<file path="src/rtl/dc_mmu_pkg.sv">
// Shared definitions for the data-cache miss responder.
//   LINE_W_DEF : default cache line width in bits
//   CNT_W_DEF  : default performance counter width
//   state_t    : responder FSM state encoding
package dc_mmu_pkg;

    localparam int LINE_W_DEF = 128;
    localparam int CNT_W_DEF  = 16;

    typedef enum logic [2:0] {
        IDLE    = 3'd0,
        EVICT   = 3'd1,
        FILL    = 3'd2,
        MACK    = 3'd3,
        IO      = 3'd4,
        IOACK   = 3'd5,
        RECOVER = 3'd6
    } state_t;

endpackage

</file>
<file path="src/rtl/sat_counter.sv">
// Saturating up-counter used for performance statistics.
//   clk : clock (rising edge)
//   rst : asynchronous active-high reset, clears the count
//   inc : increment request for this cycle
//   cnt : current count; holds at all-ones instead of wrapping
module sat_counter #(
    parameter int W = 16
) (
    input  logic         clk,
    input  logic         rst,
    input  logic         inc,
    output logic [W-1:0] cnt
);

    always_ff @(posedge clk or posedge rst) begin
        if (rst) begin
            cnt <= '0;
        end else if (inc && (cnt != {W{1'b1}})) begin
            cnt <= cnt + W'(1);
        end
    end

endmodule

</file>
<file path="src/rtl/dc_miss_responder.sv">
// Services data-cache line fills (with optional dirty-victim writeback)
// against a line-wide memory port, and uncached word accesses against
// an IO bus. One transaction at a time; a one-cycle RECOVER state after
// every ack keeps a still-held request from being serviced twice.
//   clk, rst                      : clock, asynchronous active-high reset
//   dc_miss/_addr, dc_evict/_addr/_data : fill request and victim line
//   dc_data_fill, dc_miss_ack     : fill line and one-cycle fill-complete pulse
//   io_access, io_rw, io_addr, io_wr_data : uncached request (io_rw=1 write)
//   io_rd_data, io_ack            : IO read data and one-cycle complete pulse
//   mem_req/we/addr/wdata, mem_rdata, mem_ack : line memory port
//   iob_req/we/addr/wdata, iob_rdata, iob_ack : IO bus port
//   perf_miss_cnt, perf_evict_cnt : saturating fill / writeback counts
module dc_miss_responder
    import dc_mmu_pkg::*;
#(
    parameter int LINE_W = LINE_W_DEF,
    parameter int CNT_W  = CNT_W_DEF
) (
    input  logic              clk,
    input  logic              rst,
    input  logic              dc_miss,
    input  logic [31:0]       dc_miss_addr,
    input  logic              dc_evict,
    input  logic [31:0]       dc_evict_addr,
    input  logic [LINE_W-1:0] dc_evict_data,
    output logic [LINE_W-1:0] dc_data_fill,
    output logic              dc_miss_ack,
    input  logic              io_access,
    input  logic              io_rw,
    input  logic [31:0]       io_addr,
    input  logic [31:0]       io_wr_data,
    output logic [31:0]       io_rd_data,
    output logic              io_ack,
    output logic              mem_req,
    output logic              mem_we,
    output logic [31:0]       mem_addr,
    output logic [LINE_W-1:0] mem_wdata,
    input  logic [LINE_W-1:0] mem_rdata,
    input  logic              mem_ack,
    output logic              iob_req,
    output logic              iob_we,
    output logic [31:0]       iob_addr,
    output logic [31:0]       iob_wdata,
    input  logic [31:0]       iob_rdata,
    input  logic              iob_ack,
    output logic [CNT_W-1:0]  perf_miss_cnt,
    output logic [CNT_W-1:0]  perf_evict_cnt
);

    state_t state, state_n;

    logic [31:0]       miss_addr;
    logic [31:0]       evict_addr;
    logic [LINE_W-1:0] evict_data;
    logic [LINE_W-1:0] fill_line;
    logic [31:0]       io_addr_q;
    logic              io_rw_q;
    logic [31:0]       io_wdata_q;
    logic [31:0]       io_rdata_q;

    always_ff @(posedge clk or posedge rst) begin
        if (rst) begin
            state <= IDLE;
        end else begin
            state <= state_n;
        end
    end

    // Request fields are captured only when leaving IDLE, so the bus
    // outputs stay stable for the whole transaction even if the
    // requester changes its inputs.
    always_ff @(posedge clk or posedge rst) begin
        if (rst) begin
            miss_addr  <= '0;
            evict_addr <= '0;
            evict_data <= '0;
            fill_line  <= '0;
            io_addr_q  <= '0;
            io_rw_q    <= 1'b0;
            io_wdata_q <= '0;
            io_rdata_q <= '0;
        end else begin
            if (state == IDLE && dc_miss) begin
                miss_addr  <= dc_miss_addr;
                evict_addr <= dc_evict_addr;
                evict_data <= dc_evict_data;
            end else if (state == IDLE && io_access) begin
                io_addr_q  <= io_addr;
                io_rw_q    <= io_rw;
                io_wdata_q <= io_wr_data;
            end
            if (state == FILL && mem_ack) begin
                fill_line <= mem_rdata;
            end
            // Writes return no data; present zero on the ack cycle.
            if (state == IO && iob_ack) begin
                io_rdata_q <= io_rw_q ? 32'd0 : iob_rdata;
            end
        end
    end

    always_comb begin
        state_n      = state;
        mem_req      = 1'b0;
        mem_we       = 1'b0;
        mem_addr     = '0;
        mem_wdata    = '0;
        iob_req      = 1'b0;
        iob_we       = 1'b0;
        iob_addr     = '0;
        iob_wdata    = '0;
        dc_miss_ack  = 1'b0;
        dc_data_fill = '0;
        io_ack       = 1'b0;
        io_rd_data   = '0;
        case (state)
            IDLE: begin
                // A pending fill takes priority over an IO access.
                if (dc_miss) begin
                    state_n = dc_evict ? EVICT : FILL;
                end else if (io_access) begin
                    state_n = IO;
                end
            end
            EVICT: begin
                mem_req   = 1'b1;
                mem_we    = 1'b1;
                mem_addr  = evict_addr;
                mem_wdata = evict_data;
                if (mem_ack) state_n = FILL;
            end
            FILL: begin
                mem_req  = 1'b1;
                mem_addr = miss_addr;
                if (mem_ack) state_n = MACK;
            end
            MACK: begin
                dc_miss_ack  = 1'b1;
                dc_data_fill = fill_line;
                state_n      = RECOVER;
            end
            IO: begin
                iob_req   = 1'b1;
                iob_we    = io_rw_q;
                iob_addr  = io_addr_q;
                iob_wdata = io_wdata_q;
                if (iob_ack) state_n = IOACK;
            end
            IOACK: begin
                io_ack     = 1'b1;
                io_rd_data = io_rdata_q;
                state_n    = RECOVER;
            end
            RECOVER: state_n = IDLE;
            default: state_n = IDLE;
        endcase
    end

    sat_counter #(.W(CNT_W)) u_miss_cnt (
        .clk (clk),
        .rst (rst),
        .inc (state == MACK),
        .cnt (perf_miss_cnt)
    );

    sat_counter #(.W(CNT_W)) u_evict_cnt (
        .clk (clk),
        .rst (rst),
        .inc ((state == EVICT) && mem_ack),
        .cnt (perf_evict_cnt)
    );

endmodule

</file>
<file path="config.mk">
export PLATFORM = asap7
export DESIGN_NAME = dc_miss_responder
export DESIGN_NICKNAME = d
export VERILOG_FILES = /design/src/rtl/dc_mmu_pkg.sv /design/src/rtl/sat_counter.sv /design/src/rtl/dc_miss_responder.sv
export SDC_FILE = /design/constraint.sdc
export NUM_CORES = 1
export LEC_CHECK = 0
export ABC_AREA = 1
export CAP_MARGIN = 20
export CORE_MARGIN = 1
export CORE_UTILIZATION = 40
export CORNER = TC
export DETAILED_ROUTE_END_ITERATION = 6
export DONT_BUFFER_PORTS = 1
export GPL_TIMING_DRIVEN = 0
export PLACE_DENSITY_LB_ADDON = 0.15
export SLEW_MARGIN = 25
export SYNTH_ARGS = -nofsm -noshare
export SYNTH_HDL_FRONTEND = slang
export SYNTH_HIERARCHICAL = 1
export SYNTH_MINIMUM_KEEP_SIZE = 0
export SYNTH_SLANG_ARGS = --single-unit
</file>
<file path="constraint.sdc">
# times in ps, capacitances in fF
create_clock -name clk -period 2680 [get_ports clk]
set_input_delay 134 -clock clk [delete_from_list [all_inputs] [get_ports clk]]
set_output_delay 134 -clock clk [all_outputs]
set_load 2 [all_outputs]
</file>
==> flow_summary.json, run 1 <==
{
  "min_path_type": "input port to asynchronous set/reset pin",
  "cts_max_level": 1,
  "regArea_um2": 171,
  "finalClockSkew_ps": 8.88,
  "io_buffers": 0,
  "cts_setup_buffers": 0,
  "yosys.area.top_type": "DFFASRHQNx1",
  "synthTopCellsByArea": "DFFASRHQNx1 (53%), NOR2x1 (19%), AO21x1 (8.9%), NAND2x1 (2.8%), OA21x2 (2.1%)",
  "cts.sinks": 452,
  "cts.reportedPaths.clkPinSlew_ps": 18,
  "finalSetupViolations": 0,
  "crit_path_max_fanout": 10,
  "yosysUniqueCellTypes": 26,
  "crit_path_start_kind": "register",
  "diodes": 0,
  "fillers": 3973,
  "die-area_um2": 921,
  "crit_arrival_ps": 406,
  "cts_resized": 0,
  "p_per_area_nw_per_um2": 2520,
  "maxSlewViolCount": 0,
  "syn_to_final_growth_pct": 13.3,
  "die_y_um": 30.3,
  "finalNetCount": 3021,
  "relSlewSlack_pct": 54.3,
  "startpoint": "state[1]$_DFFE_PP0P_",
  "wl_per_cell_um": 3.28,
  "cts_tree": "done",
  "top_layer": "M5",
  "grt_use_total_pct": 11.8,
  "die_x_um": 30.3,
  "path_class": "register to output port",
  "fmax_mhz": 1850,
  "synth-seq-area-share_pct": 53.3,
  "rsz0062_at_grt": "false",
  "cp-end-kind": "output port",
  "synth_common_cells": "NOR2x1 (707), DFFASRHQNx1 (452), AO21x1 (326)",
  "multiInputGateArea_um2": 134,
  "io_pins": 846,
  "cts_hold_buffers": 0,
  "design_area_um2": 364,
  "ff2ff_setup_slack_ps": 2239,
  "grt_start_max_net_pins": 46,
  "drt-total-wl_um": 9430,
  "place.gp.congestion": 0.626,
  "yosys_warnings": 34,
  "cts_root_buffer": "BUFx8",
  "num_rows": 104,
  "dpl.cell_count": 2830,
  "wl_m2_um": 2940,
  "yosysMostFrequentCell": "NOR2x1",
  "start_util_pct": 40.4,
  "holdWs_ps": 26.4,
  "finalCriticalPeriod_ps": 540,
  "netlist_area_um2": 321,
  "ant_nets": 0,
  "fin_cells": 2878,
  "grt_overflow": 0,
  "insertion_delay_ps": 99,
  "drive_gt1_share_pct": 12.3,
  "grt_pass1_wl_um": 13300,
  "place_area_um2": 353,
  "drt_pass1_iterations": 4,
  "status": "complete, no violations",
  "drcViolationCount": 0,
  "m4_length_um": 1610,
  "grt_pass1_vias": 19500,
  "cts_buffer_depth": 3,
  "synth_ff_type": "DFFASRHQNx1",
  "p_leak_nw": 224,
  "final_util_pct": 45.8,
  "cts-buffers-inserted": 26,
  "route.m3.wl_um": 3790,
  "hold_viol_final": 0,
  "worst_r2r_startpoint": "state[1]$_DFFE_PP0P_",
  "ys_ff_latch": 452,
  "dp_hpwl_um": 7520,
  "tns_ps": 0,
  "final_min_period_over_clock_period_pct": 20.1,
  "r2r_cells": 12,
  "vias_per_cell": 7.52,
  "drtIter0Drc": 462,
  "async_flop_share_pct": 100,
  "syn_avg_cell_area_um2": 0.152,
  "syn_inst": 2110,
  "synth_top_area_share_pct": 53.3,
  "core_um2": 795,
  "vias": 21600,
  "worst_pin_slew_ps": 146,
  "ir_worst_vdd_mv": 0.804,
  "worst_ep_required_time_ps": 2546,
  "cap_viol_max_count": 0,
  "r2r_end": "u_evict_cnt/cnt[10]$_DFFE_PP0P_"
}
-- worst max-delay path, stage by stage, from the launching register on --
cell and delay [ps]:
DFFASRHQNx1 80, INVx2 32, NOR2x1 21, NAND2x1 20, BUFx3 32, BUFx3 37
BUFx3 42, NOR2x1 29
-- through the flow --
step                setup WS (ps)  total power, mW
detailed placement           2239            0.764
global placement             1022            0.764
finish                       2140            0.916
CTS                          2137            0.919
global route                 2118            0.946
floorplan                    1376            0.715
-- cell families (layout without fill, tap and decap cells) --
| group | count (synthesis) | in the layout | share of synthesized area [%] |
|---|---|---|---|
| buffers and inverters | 235 | 293 | 4.99 |
| other | 3 | 452 | 0.0408 |
| flip-flops | 452 | 452 | 53.3 |
| AND/OR/NAND/NOR | 912 | 912 | 25.9 |
| AO/OA/AOI/OAI | 492 | 492 | 14.9 |
| XOR/XNOR | 16 | 16 | 0.799 |
-- worst max-delay path by stage --
stage                                      endpoint  slack (ps)  cells after the start
finish                                mem_wdata[99]        2140                      7
global route                          mem_wdata[99]        2118                      7
CTS                                   mem_wdata[99]        2137                      7
detailed placement  u_evict_cnt/cnt[10]$_DFFE_PP0P_        2239                     12
global placement         evict_data[90]$_DFFE_PP0P_        1022                      1
floorplan                 evict_addr[0]$_DFFE_PP0P_        1376                      1
-- cells in the final DEF, fill, tap and decap left out, types with 2 or more instances in the layout --
cell type	count
NOR2x1	707
DFFASRHQNx1	452
TIEHIx1	452
AO21x1	326
NAND2x1	104
INVx1	85
BUFx2	75
BUFx3	69
OA21x2	67
OAI21x1	49
OR3x1	33
OAI22x1	32
BUFx16f	26
NAND3x1	19
XOR2x2	16
AOI21x1	15
NOR2x2	13
AND3x1	11
NOR3x1	9
NAND2x2	8
BUFx10	8
BUFx24	8
AND2x2	7
BUFx8	6
INVx2	4
INVx3	4
AOI211x1	2
BUFx4f	2
INVx4	2
INVx5	2
BUFx12f	2
-- per-layer routing --
metal / global-route usage [%] / vias to the layer above
M1: - / 7231
M6: 0 / 0
M4: 8.49 / 633
M5: 7.88 / 0
M7: 0 / -
M3: 19.7 / 1903
M2: 23.7 / 11900
-- report_power, final --
part           leakage (nW)  switching, mW  internal [mW]
Sequential             77.7         0.0835          0.324
Combinational           129          0.201          0.151
Clock                  17.0         0.0721         0.0836
-- final cells by class --
class | instances | share of cell area [%]
inverters | 90 | 1.11
multi-input cells | 1420 | 36.8
clock inverters | 7 | 0.160
flip-flops and latches | 452 | 47.1
repair buffers | 10 | 1.14
plain buffers | 145 | 3.31
clock buffers | 41 | 2.91
well taps | 261 | 2.09
tie cells | 452 | 5.43
-- registers in the layout, indices dropped and copies added, names as in the netlist --
register	flops
evict_addr	32
evict_data	128
io_wdata_q	32
miss_addr	32
io_addr_q	32
state	3
u_miss_cnt/cnt	16
io_rw_q	1
io_rdata_q	32
u_evict_cnt/cnt	16
fill_line	128
Power figures use the tool's default switching activity.
==> run 2: changes to the inputs <==
==> constraint.sdc (replaced) <==
# times in ps, capacitances in fF
create_clock -name clk -period 520 [get_ports clk]
set_input_delay 26 -clock clk [delete_from_list [all_inputs] [get_ports clk]]
set_output_delay 26 -clock clk [all_outputs]
set_load 2 [all_outputs]
==> flow_summary.json, run 2 (same netlist as run 1, synthesis figures left out) <==
{
  "relSlewSlack_pct": 30.7,
  "drt-total-wl_um": 10500,
  "core_um2": 795,
  "start_util_pct": 40.4,
  "diodes": 0,
  "cts-buffers-inserted": 27,
  "drt_pass1_iterations": 4,
  "grt_pass1_wl_um": 14000,
  "cts_hold_buffers": 575,
  "worst_ep_required_time_ps": 599,
  "tns_ps": 0,
  "fillers": 3985,
  "die-area_um2": 921,
  "worst_pin_slew_ps": 222,
  "final_common_cell": "BUFx2",
  "io_pins": 846,
  "multiInputGateArea_um2": 134,
  "wl_per_cell_um": 2.53,
  "grt_use_total_pct": 12.2,
  "crit_path_start_kind": "register",
  "grt_pass1_vias": 22200,
  "num_rows": 104,
  "io_buffers": 0,
  "place.gp.congestion": 0.623,
  "r2r_cells": 12,
  "fmax_mhz": 2250,
  "min_path_type": "input port to register",
  "maxSlewViolCount": 0,
  "ir_worst_vdd_mv": 3.73,
  "syn_to_final_growth_pct": 41.2,
  "finalNetCount": 4281,
  "crit_path_max_fanout": 10,
  "grt_overflow": 0,
  "p_leak_nw": 311,
  "holdWs_ps": -39.7,
  "insertion_delay_ps": 100,
  "final_min_period_over_clock_period_pct": 85.6,
  "cts_setup_buffers": 0,
  "reg_top3": "evict_data (128), fill_line (128)",
  "min_from": "dc_evict_data[23]",
  "vias_per_cell": 6.68,
  "cts_tree": "done",
  "cp_cell_sequence": "INVx2 > NOR2x1 > NAND2x1 > BUFx3 > BUFx2 > NOR2x1 > BUFx2 > NAND3x1 > NOR2x1 > NAND2x1 > OAI21x1 > NAND2x1",
  "crit_arrival_ps": 524,
  "worst_r2r_startpoint": "state[1]$_DFFE_PP0P_",
  "cp-end-kind": "register",
  "cts_max_level": 1,
  "die_y_um": 30.3,
  "regArea_um2": 171,
  "status": "finished, violations left",
  "cp_slowest_stage_delay_ps": 80,
  "place_area_um2": 350,
  "finalSetupViolations": 0,
  "cts_buffer_depth": 3,
  "path_class": "register to register",
  "holdPathStages": 3,
  "dpl.cell_count": 2824,
  "grt_start_max_net_pins": 100,
  "cp_slowest_cell": "DFFASRHQNx1",
  "cts.sinks": 452,
  "drive_gt1_share_pct": 40.8,
  "final_cell_mix": "BUFx2 (1339), NOR2x1 (707), DFFASRHQNx1 (452), TIEHIx1 (452), AO21x1 (326)",
  "drcViolationCount": 0,
  "vias": 27600,
  "hold_viol_final": 273,
  "cap_viol_max_count": 0,
  "p_per_area_nw_per_um2": 12400,
  "finalCriticalPeriod_ps": 445,
  "cts.reportedPaths.clkPinSlew_ps": 19,
  "r2r_end": "u_evict_cnt/cnt[10]$_DFFE_PP0P_",
  "ff2ff_setup_slack_ps": 75,
  "rsz0062_at_grt": "false",
  "die_x_um": 30.3,
  "dp_hpwl_um": 7450,
  "fin_cells": 4137,
  "design_area_um2": 454,
  "finalClockSkew_ps": 9.16,
  "ant_nets": 0,
  "drtIter0Drc": 498,
  "violations": "hold timing",
  "cts_root_buffer": "BUFx8",
  "hold_end": "evict_data[23]$_DFFE_PP0P_"
}
==> run 2: area by class of cell <==
cell class,count,area share (%)
sequential,452,37.8
multi-input combinational,1420,29.5
timing repair buffer,1269,20.7
tie,452,4.36
buffer,145,2.65
clock buffer,39,2.23
tap,261,1.68
inverter,90,0.913
clock inverter,9,0.180
==> run 2: layer usage <==
| layer | up-vias | wire length (um) | track usage [%] |
|---|---|---|---|
| M4 | 616 | 1550 | 7.07 |
| M1 | 9750 | - | - |
| M3 | 2439 | 4900 | 22.2 |
| M5 | 18 | 759 | 6.38 |
| M6 | 0 | 8 | 0.00674 |
| M7 | - | 0 | 0 |
| M2 | 14800 | 3240 | 25.3 |
==> run 2: worst max-delay path: cells and delay by family (launching register included) <==
kind / cells / cell delay, ps
AOI/OAI and AO/OA: 1 / 13
and+or+nand+nor: 7 / 172
DFF: 1 / 80
buffers and inverters: 4 / 149
==> run 2: power by group <==
part / leakage (nW) / switching [mW] / total (mW) / internal [mW]
logic: 217 / 1.28 / 2.70 / 1.42
clock network: 16.6 / 0.383 / 0.798 / 0.415
registers: 77.7 / 0.438 / 2.11 / 1.67
total: 311 / 2.10 / 5.61 / 3.50
==> run 2: worst max path at each step <==
stage	startpoint	endpoint	slack [ps]	cells past startpoint
2_1_floorplan	rst	evict_addr[0]$_DFFE_PP0P_	114	1
3_3_place_gp	rst	evict_data[94]$_DFFE_PP0P_	-44	1
3_5_place_dp	state[1]$_DFFE_PP0P_	u_evict_cnt/cnt[10]$_DFFE_PP0P_	76	12
4_1_cts	state[1]$_DFFE_PP0P_	u_evict_cnt/cnt[10]$_DFFE_PP0P_	68	12
5_1_grt	state[1]$_DFFE_PP0P_	u_evict_cnt/cnt[10]$_DFFE_PP0P_	49	12
6_report	state[1]$_DFFE_PP0P_	u_evict_cnt/cnt[10]$_DFFE_PP0P_	75	12
==> run 2: per-stage QoR <==
stage	setup WS [ps]	power, mW	utilization, %	hold slack (ps)
final	74.9	5.61	57.1	-39.7
after detailed placement	76.5	3.93	44.1	21.6
after floorplan	114	3.67	-	33.9
after CTS	68.3	5.16	50.8	-75.9
after global routing	48.8	5.78	57.1	-46.4
after global placement	-44.5	3.92	43.9	34.1
==> run 3: changes to the inputs <==
==> constraint.sdc (replaced) <==
# times in ps, capacitances in fF
create_clock -name clk -period 380 [get_ports clk]
set_input_delay 19 -clock clk [delete_from_list [all_inputs] [get_ports clk]]
set_output_delay 19 -clock clk [all_outputs]
set_load 2 [all_outputs]
==> flow_summary.json, run 3 (same netlist as run 1, synthesis figures left out) <==
{
  "die_x_um": 30.3,
  "grt_pass1_wl_um": 14100,
  "finalClockSkew_ps": 9.86,
  "crit_path_start_kind": "input port",
  "p_total_mw": 8.12,
  "relSlewSlack_pct": 15.1,
  "critical_path_depth": 10,
  "core_um2": 795,
  "vias_per_cell": 6.71,
  "p_per_area_nw_per_um2": 17300,
  "drcViolationCount": 0,
  "cts_buffer_depth": 3,
  "reg_top3": "evict_data (128), fill_line (128)",
  "cts-buffers-inserted": 27,
  "cp_slowest_stage_delay_ps": 70,
  "finalSetupViolations": 38,
  "wl_m2_um": 3230,
  "start_util_pct": 40.4,
  "die-area_um2": 921,
  "finalWorstSetupSlack_ps": -4.87,
  "holdWs_ps": -47.9,
  "grt_pass1_vias": 22800,
  "drt_pass1_iterations": 4,
  "drive_gt1_share_pct": 43.4,
  "fmax_mhz": 2600,
  "io_buffers": 0,
  "drtIter0Drc": 507,
  "ff2ff_setup_slack_ps": 14,
  "wl_per_cell_um": 2.56,
  "finalCriticalPeriod_ps": 385,
  "cp_cell_sequence": "BUFx2 > BUFx2 > BUFx2 > BUFx2 > INVx13 > BUFx2 > BUFx24 > BUFx24 > BUFx24 > BUFx24",
  "route.m3.wl_um": 5160,
  "fillers": 3777,
  "cts.sinks": 452,
  "vias": 28100,
  "crit_top_cell": "BUFx2",
  "drt-total-wl_um": 10700,
  "status": "finished, violations left",
  "cts.reportedPaths.clkPinSlew_ps": 19,
  "ir_worst_vdd_mv": 5.91,
  "m4_length_um": 1570,
  "insertion_delay_ps": 102,
  "dp_hpwl_um": 7450,
  "io_pins": 846,
  "grt_use_total_pct": 12.3,
  "final_min_period_over_clock_period_pct": 101,
  "grt_overflow": 0,
  "diodes": 0,
  "ant_nets": 0,
  "cp_top_family": "buffers and inverters",
  "cp-end-kind": "asynchronous set/reset pin",
  "finalNetCount": 4329,
  "cts_tree": "done",
  "p_leak_nw": 339,
  "cp_slowest_cell": "BUFx2",
  "r2r_end": "u_evict_cnt/cnt[12]$_DFFE_PP0P_",
  "worst_ep_required_time_ps": 503,
  "cts_max_level": 1,
  "hold_viol_final": 320,
  "worst_pin_slew_ps": 272,
  "worst_r2r_startpoint": "state[1]$_DFFE_PP0P_",
  "crit_arrival_ps": 508,
  "rsz0062_at_grt": "true",
  "violations": "hold timing, setup timing",
  "dpl.cell_count": 2824,
  "final_common_cell": "BUFx2",
  "startpoint": "rst",
  "grt_start_max_net_pins": 113,
  "crit_path_max_fanout": 108,
  "maxSlewViolCount": 0,
  "endpoint": "evict_data[110]$_DFFE_PP0P_",
  "die_y_um": 30.3,
  "final_cell_mix": "BUFx2 (1339), NOR2x1 (636), DFFASRHQNx1 (452), TIEHIx1 (452), AO21x1 (326)",
  "fin_cells": 4187,
  "crit_buf_inv": 10,
  "cts_root_buffer": "BUFx8",
  "path_class": "input port to asynchronous set/reset pin",
  "num_rows": 104,
  "r2r_cells": 11,
  "syn_to_final_growth_pct": 46.0,
  "cap_viol_max_count": 0,
  "place.gp.congestion": 0.617,
  "min_path_type": "input port to register"
}
run 3: what timing repair did:
| action | CTS | global route |
|---|---|---|
| pin swaps | 0 | 4 |
| setup endpoints to repair | 378 | 280 |
| hold endpoints to repair | 646 | 423 |
| hold buffers | 577 | 701 |
| gates resized for setup | 59 | 131 |
| setup buffers | 2 | 25 |
| cloned | 0 | 7 |
run 3: layout make-up:
| class | count | area (um2) | share of cell area, % |
|---|---|---|---|
| clock buffers | 42 | 10.7 | 2.29 |
| plain buffers | 144 | 15.6 | 3.32 |
| multi-input cells | 1420 | 138 | 29.4 |
| inverters | 90 | 4.21 | 0.898 |
| well taps | 261 | 7.61 | 1.62 |
| flip-flops and latches | 452 | 171 | 36.5 |
| repair buffers | 1318 | 100 | 21.4 |
| clock inverters | 8 | 1.30 | 0.277 |
| tie cells | 452 | 19.8 | 4.22 |
run 3: power by group:
part	total (mW)	internal [mW]	switching [mW]
Combinational	4.06	2.19	1.87
Sequential	2.93	2.29	0.641
Clock	1.13	0.600	0.527
Total	8.12	5.08	3.04
run 3: per-stage QoR:
stage | setup slack (ps) | utilization, % | cell area [um2] | TNS [ps]
floorplan | 5.84 | - | 341 | 0
global placement | -56.0 | 43.9 | 349 | -11856
detailed placement | -50.1 | 44.1 | 351 | -396
CTS | -6.79 | 51.2 | 407 | -117
global route | -14.1 | 59.0 | 469 | -999
finish | -4.87 | 59.0 | 469 | -102
run 3: worst min path at each step:
stage / start / to / slack, ps / depth (start not counted)
after detailed placement: rst / fill_line[8]$_DFFE_PP0P_ / 7 / 1
after floorplan: mem_rdata[121] / fill_line[121]$_DFFE_PP0P_ / 27 / 1
after global placement: dc_evict_data[67] / evict_data[67]$_DFFE_PP0P_ / 27 / 1
after CTS: dc_evict_data[51] / evict_data[51]$_DFFE_PP0P_ / -83 / 1
after global routing: dc_miss_addr[25] / miss_addr[25]$_DFFE_PP0P_ / -54 / 3
final: dc_evict_data[121] / evict_data[121]$_DFFE_PP0P_ / -48 / 3
run 3: metal layers:
metal,share of wire (%),GRT usage (%),up-vias
M5,7.0,6.31,2
M3,48,23.0,2439
M4,15,6.85,637
M7,0,0,-
M2,30,24.9,15200
M1,-,-,9847
M6,0,0,0
run 3: tightest hold or removal path, stage by stage:
cell	delay [ps]
BUFx2	15
AO21x1	19
BUFx2	17
